## src/rtl/stream_arb2x1.sv

```systemverilog
// Two-input round-robin stream arbiter with a registered output stage.
// Optional saturating grant counters are enabled by defining STREAM_ARB_CNT_EN.
//
// state | meaning
// PRI0  | source 0 preferred when both are valid
// PRI1  | source 1 preferred when both are valid
module stream_arb2x1 #(
    parameter int WIDTH = 8
) (
    input  logic             clk,
    input  logic             rst,
    input  logic [WIDTH-1:0] in0_data,
    input  logic             in0_valid,
    output logic             in0_ready,
    input  logic [WIDTH-1:0] in1_data,
    input  logic             in1_valid,
    output logic             in1_ready,
    output logic [WIDTH-1:0] out_data,
    output logic             out_valid,
    input  logic             out_ready,
    output logic             out_sel
`ifdef STREAM_ARB_CNT_EN
    ,
    output logic [15:0]      grant_cnt0,
    output logic [15:0]      grant_cnt1
`endif
);

    typedef enum logic {
        PRI0 = 1'b0,
        PRI1 = 1'b1
    } pri_t;

    pri_t pri_q;
    pri_t pri_d;
    logic load_en;
    logic grant_vld;
    logic grant_idx;
    logic take;

    always_ff @(posedge clk or posedge rst) begin
        if (rst) begin
            pri_q <= PRI0;
        end else begin
            pri_q <= pri_d;
        end
    end

    always_comb begin
        load_en   = !out_valid || out_ready;
        grant_vld = 1'b0;
        grant_idx = 1'b0;
        pri_d     = pri_q;
        if (in0_valid && in1_valid) begin
            grant_vld = 1'b1;
            grant_idx = (pri_q == PRI1);
        end else if (in0_valid) begin
            grant_vld = 1'b1;
            grant_idx = 1'b0;
        end else if (in1_valid) begin
            grant_vld = 1'b1;
            grant_idx = 1'b1;
        end
        take      = load_en && grant_vld;
        in0_ready = take && !grant_idx;
        in1_ready = take && grant_idx;
        // Hand preference to the source that just lost.
        if (take) begin
            pri_d = grant_idx ? PRI0 : PRI1;
        end
    end

    always_ff @(posedge clk or posedge rst) begin
        if (rst) begin
            out_data  <= '0;
            out_sel   <= 1'b0;
            out_valid <= 1'b0;
        end else if (take) begin
            out_data  <= grant_idx ? in1_data : in0_data;
            out_sel   <= grant_idx;
            out_valid <= 1'b1;
        end else if (out_ready && out_valid) begin
            out_valid <= 1'b0;
        end
    end

`ifdef STREAM_ARB_CNT_EN
    always_ff @(posedge clk or posedge rst) begin
        if (rst) begin
            grant_cnt0 <= 16'h0000;
            grant_cnt1 <= 16'h0000;
        end else begin
            if (in0_ready && grant_cnt0 != 16'hFFFF) begin
                grant_cnt0 <= grant_cnt0 + 16'd1;
            end
            if (in1_ready && grant_cnt1 != 16'hFFFF) begin
                grant_cnt1 <= grant_cnt1 + 16'd1;
            end
        end
    end
`endif

endmodule

```

## config.mk

```make
export PLATFORM = ihp-sg13g2
export DESIGN_NAME = stream_arb2x1
export DESIGN_NICKNAME = d
export VERILOG_FILES = /design/src/rtl/stream_arb2x1.sv
export SDC_FILE = /design/constraint.sdc
export NUM_CORES = 1
export LEC_CHECK = 0
export ABC_CLOCK_PERIOD_IN_PS = 900
export BUFFER_PORTS_ARGS = -buffer_cell sg13g2_buf_2
export CORE_AREA = 18 18 81 84
export DETAILED_ROUTE_END_ITERATION = 10
export DIE_AREA = 0 0 99 102
export PLACE_DENSITY = 0.56
export SETUP_SLACK_MARGIN = 0.05
export SLEW_MARGIN = 5
export SYNTH_ARGS = -nofsm -noshare
export SYNTH_HDL_FRONTEND = slang
export SYNTH_SLANG_ARGS = --single-unit
```

## constraint.sdc

```tcl
create_clock -name clk -period 0.9 [get_ports clk]
set_input_delay 0.27 -clock clk [delete_from_list [all_inputs] [get_ports clk]]
set_output_delay 0.27 -clock clk [all_outputs]
set_load 0.05 [all_outputs]
```

# Word-level counts from Yosys, hierarchy flattened

Index checks and enable logic that the tools add are counted.

Word-level logic and storage cells: 22
Input port bits: 21
Flip-flop bits (word level): 11
Output and inout bits: 12

Reduce and logical (&&, ||, !) cells: 9
Multiplexer cells: 9

Operator list:

| operator           | number |
|---|---|
| 2-to-1 mux 1 bit   | 8 |
| 2-to-1 mux 8 bit   | 1 |
| logical AND 1 bit  | 5 |
| logical NOT 1 bit  | 2 |
| nonzero test 2 bit | 1 |
| logical OR 1 bit   | 1 |

# Logic depth before layout (Yosys ltp)

Gate-level depths: netlist of the first run.

Word-level depth: 5
Depth in mapped cells: 5
Gate-level depth less buffers: 3

# Worst setup path after synthesis of the first run

Ideal clock, no wire load.

Path type: reg-to-output
Start: register out_valid
End: output port in0_ready
Stages on the path, launching flop included: 4
Slack: -0.108 ns
Arrival: 0.738 ns
Buffers on the path: 1
Cell sequence: dfrbpq_1 > nand2b_1 > buf_8 > and3_1

Word-level cells in the longest chain between the ends: 4

Ends and longest elaborated chain:

| what                   | RTL line | source |
|---|---|---|
| start, declared        | 19       | `output logic out_valid,` |
| start signal, assigned | 77       | `out_valid <= 1'b0;` |
| start signal, assigned | 81       | `out_valid <= 1'b1;` |
| start signal, assigned | 83       | `out_valid <= 1'b0;` |
| logical NOT 1 bit      | 50       | `load_en = !out_valid \|\| out_ready;` |
| logical OR 1 bit       | 50       |  |
| logical AND 1 bit      | 64       | `take = load_en && grant_vld;` |
| logical AND 1 bit      | 65       | `in0_ready = take && !grant_idx;` |
| end, declared          | 14       | `output logic in0_ready,` |

No other way between the ends.

# Worst setup path in the final report of the first run

Start: register pri_q
End: output port in1_ready

Word-level cells in the longest chain between the ends: 2

Ends and longest elaborated chain:

| what                   | RTL line | source |
|---|---|---|
| start, declared        | 34       | `pri_t pri_q;` |
| start signal, assigned | 45       | `pri_q <= pri_d;` |
| 2-to-1 mux 1 bit       | 54       | `if (in0_valid && in1_valid) begin` |
| logical AND 1 bit      | 66       | `in1_ready = take && grant_idx;` |
| end, declared          | 17       | `output logic in1_ready,` |

No other way between the ends.

==> reports/metrics.csv, run 1 <==
stage,metric,value,unit
die,core,4010,um2
sta,hold_viol,0,
detailed_routing,routed-wl-metal3,1210,um
synth,synth_cells,59,
setup_path,r2r_start,pri_q$_DFFE_PP0P_,
setup_path,cp.arrival,0.71,ns
die,placementRows,17,
sta,post-route-period-util,1.08,
synth,yosys_warnings,1,
synth,synth_compound_area_frac,0.0870,
power,power.share.combinational,0.282,
layout,drive_above_1_share,0.468,
layout,design_area,1570,um2
power,p_per_area,832,nW/um2
worst_hold_path,hold_class,in2reg,
synth,synth_seq_cells,11,
sta,slew_headroom,0.927,
power,power_frac_clock,0.132,
die,chipWidth,99,um
setup_path,r2r_cells,4,
clocking,cts-root-buf,buf_2,
worst_hold_path,min_path_cells,3,
die,die_y,102,um
clocking,ctsHoldBuffers,0,
placed_design,gp_congestion,0.453,
detailed_routing,highest_layer,Metal4,
die,pin_count,33,
layout,utilization,0.392,
placed_design,post-dp-hpwl,2350,um
power,p_total,1.31,mW
status,failed_checks,setup timing,
layout,final.fill_count,275,
clocking,htreeDepth,1,
detailed_routing,first_pass_iters,4,
layout,instances_no_fill,111,
setup_path,r2r_setup_slack,0.08,ns
global_route,grt_overflow,0,
sta,drv_fanout,0,
sta,worst_pin_slew,0.183,ns
worst_hold_path,min_from,in0_data[1],
global_route,grt_pass1_vias,651,
sta,finalSetupViolations,2,
sta,rsz0062_at_grt,yes,
synth,synth_comb_area_leader,simple AND/OR/NAND/NOR gates,
power,p_sw_frac,0.269,
placed_design,post_dp_cell_area,1450,um2
clocking,clock_latency,0.17,ns
status,status,"complete, but fails checks",
detailed_routing,viasPerCell,5.73,
detailed_routing,postRouteWirelength,2860,um
synth,synthTopCellsByArea,"dfrbpq_1, nand4_1, buf_16",
clocking,clkTransAtPathRegs,0.07,ns
detailed_routing,drcViolationCount,0,
synth,synth-simple-area-share,0.308,
synth,synth_xor_area_frac,0,
layout,nets,133,
setup_path,worst_setup_path_end_kind,primary output,
layout,syn2layout_area_growth,39.6,%
power,p_int,0.956,mW
layout,num_antenna_cells,0,
global_route,antenna_found_initial,0,
setup_path,crit_type,reg2out,
power,p_leak,160,nW
die,taps,0,
die,initial_core_util,0.281,
global_route,grt_max_degree,9,
synth,ys_types,16,
sta,finalCriticalPeriod,0.975,ns
worst_hold_path,whs_endpoint,out_data[1]$_DFFE_PP0P_,
sta,fin_ws,-0.0751,ns
synth,syn_nets,80,
setup_path,cp_max_fo,3,
clocking,cts_buffer_depth,2,
placed_design,dp_cells,104,
power,seqPwrFrac,0.586,
synth,synth_top_area_frac,0.478,
global_route,grtUsageTotal,0.0407,
die,die_area,10100,um2
power,ir_drop,2660,uV
setup_path,required,0.63,ns
clocking,cts_buffers,3,
synth,yosys.area.top_type,dfrbpq_1,
synth,postSynthAreaPerCell,19.1,um2
flow_run,max_cap_viol_count,0,
clocking,cts_tree,done,
sta,setup_tns,-0.112,ns
clocking,cts.sinks,11,
detailed_routing,first_iter_violations,40,
setup_path,critPathLaunchType,flip-flop,
sta,slew_violations,0,
detailed_routing,vias,636,
detailed_routing,ant_nets,0,
power,p_switching,0.352,mW
detailed_routing,wl_per_cell,25.8,um
placed_design,io_buffer_count,32,
setup_path,r2r_end,out_data[5]$_DFFE_PP0P_,
synth,synthMuxAreaShare,0,
sta,max_freq,1030,MHz
sta,fin_skew,0.00360,ns
detailed_routing,wl_metal2,1550,um
synth,synth_seq_area_share,0.478,
detailed_routing,metal4_length,94,um
synth,syn-cell-area,1130,um2
global_route,grt_pass1_wl,4330,um
==> cell families (layout without fill, tap and decap cells) <==
logic type / Yosys count / after routing
buffers and inverters: 5 / 57
AOI/OAI and AO/OA: 10 / 10
and+or+nand+nor: 33 / 33
DFF: 11 / 11
==> Yosys cell counts <==
cell type and number:
and3_1 2, dfrbpq_1 11, a21o_1 2, nand4_1 16, nand2b_1 1, nand2b_2 1
o21ai_1 8, nor2_2 1, or2_1 1, buf_8 2, inv_1 1, nor2b_2 1
nand2_2 1, nand3_1 8, buf_16 2, nand2_1 1
==> layer usage <==
layer,track usage,up-vias
Metal5,0,-
Metal4,0,0
Metal3,0.0609,13
Metal2,0.106,284
Metal1,-,339
==> cells in the final DEF, fill, tap and decap left out, drive strengths merged <==
master / n
buf: 55
nand4: 16
dfrbpq: 11
o21ai: 8
nand3: 8
nand2b: 2
and3: 2
a21o: 2
inv: 2
nand2: 2
nor2b: 1
nor2: 1
or2: 1
==> critical path: stages, from the launching register on <==
cell and delay [ns]:
dfrbpq_2 0.21, nand2b_2 0.09, and3_2 0.14, buf_8 0.09
==> power by group through the flow <==
stage | logic, mW | clock network, mW | registers, mW
after floorplan | 0.126 | 0 | 0.880
after global placement | 0.347 | 0 | 0.774
after detailed placement | 0.349 | 0 | 0.777
after CTS | 0.366 | 0.178 | 0.767
after global routing | 0.396 | 0.202 | 0.771
final | 0.369 | 0.173 | 0.766
==> worst max-delay path by stage <==
stage / from / to / slack (ns) / cells past startpoint
after floorplan: out_ready / in0_ready / -0.01 / 3
after global placement: out_ready / in0_ready / -0.1 / 4
final: pri_q$_DFFE_PP0P_ / in1_ready / -0.08 / 3
after detailed placement: out_ready / in0_ready / -0.1 / 4
after global routing: pri_q$_DFFE_PP0P_ / in1_ready / -0.13 / 3
after CTS: pri_q$_DFFE_PP0P_ / in1_ready / -0.09 / 3
==> cell type report <==
type	count	area, um2	share of cell area
Multi-Input combinational cell	43	450	0.286
Inverter	1	5.44	0.00346
Clock buffer	3	27.2	0.0173
Sequential cell	11	543	0.345
Clock inverter	1	5.44	0.00346
Timing Repair Buffer	52	543	0.345
==> what timing repair did <==
| action | 4_1_cts | 5_1_grt |
|---|---|---|
| pin swaps | 1 | 1 |
| setup buffers | 3 | 0 |
| gates resized for setup | 7 | 4 |
| setup endpoints to repair | 2 | 10 |
| hold endpoints to repair | 0 | 0 |
==> metrics by stage <==
step                      hold WS, ns  setup WS (ns)
final                           0.285        -0.0751
after global routing            0.280         -0.130
after CTS                       0.282        -0.0950
after detailed placement        0.303        -0.0958
after global placement          0.301        -0.0999
after floorplan                 0.309        -0.0136
==> registers in the layout, indices dropped and copies added (netlist names) <==
| signal | flops |
|---|---|
| pri_q | 1 |
| out_data | 8 |
| out_valid | 1 |
| out_sel | 1 |
Power figures use the tool's default switching activity.
==> run 2, diff against run 1 <==
- RECOVER_POWER: default -> 100
==> run 2 against run 1 <==
Effect of this change: the run still ends with setup timing unresolved; sequential cell count stayed put; sequential power about the same; clock-buffer cell count unchanged; clock skew hardly changed; final cell count is the same; critical path type unchanged; wire length is 0.70% lower; via count down 1.1%; total power shrank 0.28%; maximum frequency about the same; largest cell class unchanged; largest power group unchanged; highest routed layer unchanged; die area did not move.
==> reports/metrics.csv, run 2 (synthesis results as in run 1) <==
stage,metric,value,unit,change
die,die_y,102,um,unchanged
sta,rsz0062_at_grt,yes,,
status,status,"complete, but fails checks",,
detailed_routing,vias,629,,-1.1%
placed_design,post-dp-hpwl,2350,um,unchanged
die,initial_core_util,0.281,,unchanged
global_route,grt_pass1_vias,651,,unchanged
clocking,cts_buffer_depth,2,,unchanged
global_route,antenna_found_initial,0,,unchanged
placed_design,gp_congestion,0.453,,unchanged
clocking,cts_buffers,3,,unchanged
global_route,grtUsageTotal,0.0407,,unchanged
setup_path,crit_type,reg2out,,
layout,utilization,0.389,,-0.00362
sta,max_freq,1020,MHz,about the same
sta,worst_pin_slew,0.189,ns,+0.00648 ns
setup_path,cp.arrival,0.71,ns,about the same
sta,post-route-period-util,1.08,,about the same
clocking,cts.sinks,11,,unchanged
detailed_routing,ant_nets,0,,unchanged
sta,slew_violations,0,,unchanged
sta,fin_ws,-0.0758,ns,-0.000664 ns
detailed_routing,viasPerCell,5.67,,-1.1%
sta,finalCriticalPeriod,0.976,ns,+0.000664 ns
die,core,4010,um2,unchanged
power,ir_drop,1810,uV,-32%
sta,drv_fanout,0,,unchanged
global_route,grt_max_degree,9,,unchanged
clocking,clkTransAtPathRegs,0.07,ns,about the same
setup_path,worst_setup_path_end_kind,primary output,,
global_route,grt_overflow,0,,unchanged
clocking,cts_tree,done,,
clocking,clock_latency,0.17,ns,about the same
sta,fin_skew,0.00401,ns,+0.000412 ns
layout,syn2layout_area_growth,38.3,%,
sta,finalSetupViolations,2,,unchanged
layout,final_cell_mix,"buf_2, nand4_1, buf_1, dfrbpq_1",,
power,p_leak,160,nW,+0.21%
setup_path,critPathLaunchType,flip-flop,,
layout,final_common_cell,buf_2,,
die,chipWidth,99,um,unchanged
clocking,cts-root-buf,buf_2,,
detailed_routing,first_iter_violations,37,,-7.5%
placed_design,io_buffer_count,32,,unchanged
sta,hold_viol,0,,unchanged
worst_hold_path,hold_class,in2reg,,
clocking,htreeDepth,1,,unchanged
die,pin_count,33,,unchanged
layout,final.fill_count,276,,+0.36%
sta,slew_headroom,0.925,,-0.00258
sta,hold_slack,0.285,ns,-0.000539 ns
flow_run,max_cap_viol_count,0,,unchanged
die,die_area,10100,um2,unchanged
global_route,grt_pass1_wl,4330,um,unchanged
die,placementRows,17,,unchanged
detailed_routing,wl_per_cell,25.6,um,-0.70%
setup_path,required,0.63,ns,about the same
die,taps,0,,unchanged
layout,num_antenna_cells,0,,unchanged
layout,nets,133,,unchanged
layout,top_register,out_data,,
power,p_per_area,837,nW/um2,+0.64%
layout,largest_reg_flops,8,,unchanged
setup_path,cp_max_fo,3,,unchanged
detailed_routing,drcViolationCount,0,,unchanged
detailed_routing,first_pass_iters,4,,unchanged
detailed_routing,postRouteWirelength,2840,um,-0.70%
status,failed_checks,setup timing,,
layout,drive_above_1_share,0.432,,-0.0360
run 2: cell count changes in the layout (fill, tap and decap cells not counted):
cell	previous run	this run
dfrbpq_1	9	10
buf_1	12	14
buf_4	1	0
buf_2	36	35
nor2_2	1	0
dfrbpq_2	2	1
nor2_1	0	1
run 2: area by class of cell:
class                           count  area (um2)  area share
Clock buffer                        3        27.2      0.0175
Clock inverter                      1        5.44     0.00349
Inverter                            1        5.44     0.00349
Multi-Input combinational cell     43         446       0.286
Sequential cell                    11         541       0.347
Timing Repair Buffer               52         533       0.342
run 2: worst paths after layout:
kind                                          start                 endpoint  slack (ns)  cells after the start
worst max register to register    pri_q$_DFFE_PP0P_  out_data[5]$_DFFE_PP0P_        0.09                      4
min in group asynchronous                       rst        pri_q$_DFFE_PP0P_        0.48                      3
max in group asynchronous                       rst  out_data[0]$_DFFE_PP0P_        0.35                      3
worst min-delay path                    in0_data[1]  out_data[1]$_DFFE_PP0P_        0.28                      3
worst max-delay path              pri_q$_DFFE_PP0P_                in1_ready       -0.08                      3
worst min register to register  out_sel$_DFFE_PP0P_      out_sel$_DFFE_PP0P_        0.32                      1
run 2: through the flow:
| stage | std cells | TNS [ns] | area (um2) | worst slack [ns] | power [mW] |
|---|---|---|---|---|---|
| after floorplan | 59 | -0.0271 | 1130 | -0.0136 | 1.01 |
| after global placement | 104 | -0.605 | 1450 | -0.0999 | 1.12 |
| after detailed placement | 104 | -0.681 | 1450 | -0.0958 | 1.13 |
| after CTS | 111 | -0.159 | 1550 | -0.0950 | 1.31 |
| after global routing | 111 | -0.227 | 1560 | -0.130 | 1.37 |
| final | 111 | -0.115 | 1560 | -0.0758 | 1.30 |
run 2: worst max-delay path, cell delays in order, from the launching register on:
cell and delay [ns]:
dfrbpq_2 0.21, nand2b_2 0.09, and3_2 0.14, buf_8 0.09
run 2: power by group:
| part | switching [mW] | internal (mW) | total, mW |
|---|---|---|---|
| Sequential | 0.0252 | 0.740 | 0.765 |
| Combinational | 0.223 | 0.143 | 0.366 |
| Clock | 0.104 | 0.0700 | 0.174 |
run 2: metal layers:
layer,up-vias,share of wire,routed length [um],global-route usage
Metal1,341,-,-,-
Metal2,273,0.55,1560,0.106
Metal3,15,0.42,1200,0.0609
Metal4,0,0.028,79,0
Metal5,-,0,0,0
run 2: timing repair:
item,4_1_cts,5_1_grt
setup endpoints to repair,2,10
pin swaps,1,1
gates resized for setup,7,4
cloned,0,0
setup buffers,3,0
hold buffers,0,0
==> run 3, diff against run 2 <==
- ABC_CLOCK_PERIOD_IN_PS: 900 -> 1200
- clock period: 0.9 -> 1.2 ns (I/O delays scaled with it)
==> run 3 against run 2 <==
Effect of this change: the run now ends clean; cell area fell by 9.4%; sequential share of layout area increased by 3.5 points; critical endpoint is now in0_ready; clock skew is 0.0038 ns lower; core utilization decreased by 3.7 points; total power is 27% lower; worst hold slack improved by 0.034 ns; wire length is 3.8% higher; combinational power down 33%.
==> reports/metrics.csv, run 3 (synthesis results as in run 1) <==
stage,metric,value,unit,change
sta,hold_viol,0,,unchanged
sta,slew_headroom,0.883,,-0.0418
detailed_routing,wl_metal2,1740,um,+12%
sta,finalCriticalPeriod,1.15,ns,
die,chipWidth,99,um,unchanged
die,pin_count,33,,unchanged
clocking,cts.sinks,11,,unchanged
clocking,cts_buffer_depth,2,,unchanged
layout,top_register,out_data,,
setup_path,crit_type,in2out,,
setup_path,cp_max_fo,3,,unchanged
layout,final.fill_count,283,,+2.5%
setup_path,worst_setup_path_end_kind,primary output,,
power,ir_drop,3530,uV,+95%
clocking,cts_setup_buffers,0,,-3
power,p_switching,0.265,mW,-25%
clocking,clock_latency,0.17,ns,about the same
clocking,cts-root-buf,buf_2,,
setup_path,crit_family,simple AND/OR/NAND/NOR gates,,
sta,finalSetupViolations,0,,-2
clocking,cts_buffers,3,,unchanged
layout,num_antenna_cells,0,,unchanged
clocking,htreeDepth,1,,unchanged
layout,syn2layout_area_growth,25.3,%,
setup_path,cpMaxStageDelayCell,and3_2,,
global_route,grt_pass1_vias,661,,+1.5%
global_route,antenna_found_initial,0,,unchanged
detailed_routing,vias,655,,+4.1%
detailed_routing,postRouteWirelength,2950,um,+3.8%
die,initial_core_util,0.281,,unchanged
power,p_sw_frac,0.279,,+0.00961
sta,slew_violations,0,,unchanged
sta,hold_slack,0.319,ns,+0.0340 ns
detailed_routing,ant_nets,0,,unchanged
sta,max_freq,869,MHz,
setup_path,critPathLaunchType,input port,,
die,die_area,10100,um2,unchanged
placed_design,io_buffer_count,32,,unchanged
setup_path,required,0.84,ns,+0.21 ns
setup_path,cp_num_cells,4,,+1
die,placementRows,17,,unchanged
layout,ff_latch_area,539,um2,-0.34%
global_route,grtUsageTotal,0.0433,,+0.00261
detailed_routing,viasPerCell,6.36,,+12%
power,power.share.combinational,0.257,,-0.023
sta,post-route-period-util,0.959,,
layout,nets,125,,-6.0%
sta,rsz0062_at_grt,no,,
status,status,completed,,
worst_hold_path,min_path_cells,1,,-2
flow_run,max_cap_viol_count,0,,unchanged
layout,utilization,0.352,,-0.0367
clocking,cts_tree,done,,
power,p_per_area,672,nW/um2,-20%
detailed_routing,metal4_length,18,um,-77%
setup_path,cp.arrival,0.79,ns,+0.08 ns
layout,largest_reg_flops,8,,unchanged
die,die_y,102,um,unchanged
detailed_routing,routed-wl-metal3,1180,um,-1.7%
power,p_leak,165,nW,+3.4%
setup_path,cp_cell_sequence,buf_8 > nand2b_1 > and3_2 > buf_4,,
power,power_frac_clock,0.140,,+0.007
global_route,grt_overflow,0,,unchanged
layout,instances_no_fill,103,,-7.2%
setup_path,cpPeakStageDelay,0.16,ns,-0.05 ns
placed_design,gp_congestion,0.445,,-1.7%
sta,setup_tns,0,ns,+0.115 ns
global_route,grt_pass1_wl,4690,um,+8.5%
placed_design,post-dp-hpwl,2400,um,+2.3%
power,p_int,0.683,mW,-28%
die,taps,0,,unchanged
die,core,4010,um2,unchanged
power,seqPwrFrac,0.603,,+0.017
sta,worst_pin_slew,0.294,ns,+0.105 ns
global_route,grt_max_degree,9,,unchanged
clocking,clkTransAtPathRegs,0.07,ns,about the same
layout,drive_above_1_share,0.282,,-0.151
layout,multi_input_area,441,um2,-1.2%
sta,drv_fanout,0,,unchanged
setup_path,path_buf_inv,2,,+1
worst_hold_path,hold_class,reg2reg,,
detailed_routing,first_pass_iters,4,,unchanged
setup_path,r2r_cells,5,,+1
sta,fin_skew,0.000228,ns,-0.00378 ns
detailed_routing,first_iter_violations,48,,+30%
layout,final_cell_mix,"buf_2, buf_1, nand4_1, dfrbpq_1",,
detailed_routing,drcViolationCount,0,,unchanged
placed_design,dp_cells,99,,-4.8%
detailed_routing,wl_per_cell,28.6,um,+12%
==> run 3: metal layers <==
layer,track usage,part of all wire,up-vias
Metal4,0,0.0061,2
Metal1,-,-,323
Metal3,0.0557,0.40,8
Metal2,0.125,0.59,322
Metal5,0,0.0017,-
==> run 3: path summary, 6_finish.rpt <==
| kind | start | to | slack, ns |
|---|---|---|---|
| max | out_ready | in0_ready | 0.05 |
| max in group asynchronous | rst | out_data[7]$_DFFE_PP0P_ | 0.48 |
| min in group asynchronous | rst | out_data[6]$_DFFE_PP0P_ | 0.58 |
| max reg2reg | out_valid$_DFFE_PP0P_ | out_data[1]$_DFFE_PP0P_ | 0.27 |
| min reg2reg | out_sel$_DFFE_PP0P_ | out_sel$_DFFE_PP0P_ | 0.32 |
| min | out_sel$_DFFE_PP0P_ | out_sel$_DFFE_PP0P_ | 0.32 |
==> run 3: worst reg2reg max path: stages, from the launching register on <==
cell and delay (ns):
dfrbpq_1 0.20, nand2b_1 0.08, buf_1 0.14, buf_1 0.18, nand4_1 0.14, nand3_1 0.07
==> run 3: what timing repair did <==
item | CTS | global route
hold buffers | 0 | 0
endpoints found under the setup margin | 2 | 2
pin swaps | 1 | 1
resized for setup | 4 | 3
==> run 3: final cells by class <==
class                           count  area share
Sequential cell                    11       0.382
Multi-Input combinational cell     43       0.312
Timing Repair Buffer               44       0.279
Clock buffer                        3      0.0193
Clock inverter                      1     0.00386
Inverter                            1     0.00386
==> run 3: power by group through the flow <==
stage	logic, mW	registers, mW	clock network, mW
after CTS	0.258	0.573	0.135
after floorplan	0.0938	0.660	0
after global placement	0.247	0.580	0
after global routing	0.262	0.575	0.150
after detailed placement	0.250	0.582	0
final	0.244	0.572	0.132
==> run 3: stage by stage <==
step	setup slack, ns	power, mW	area (um2)
final	0.0488	0.948	1410
after global routing	0.0277	0.987	1410
after CTS	0.0483	0.967	1430
after detailed placement	0.00791	0.832	1370
after global placement	0.0201	0.827	1370
after floorplan	0.0521	0.753	1130
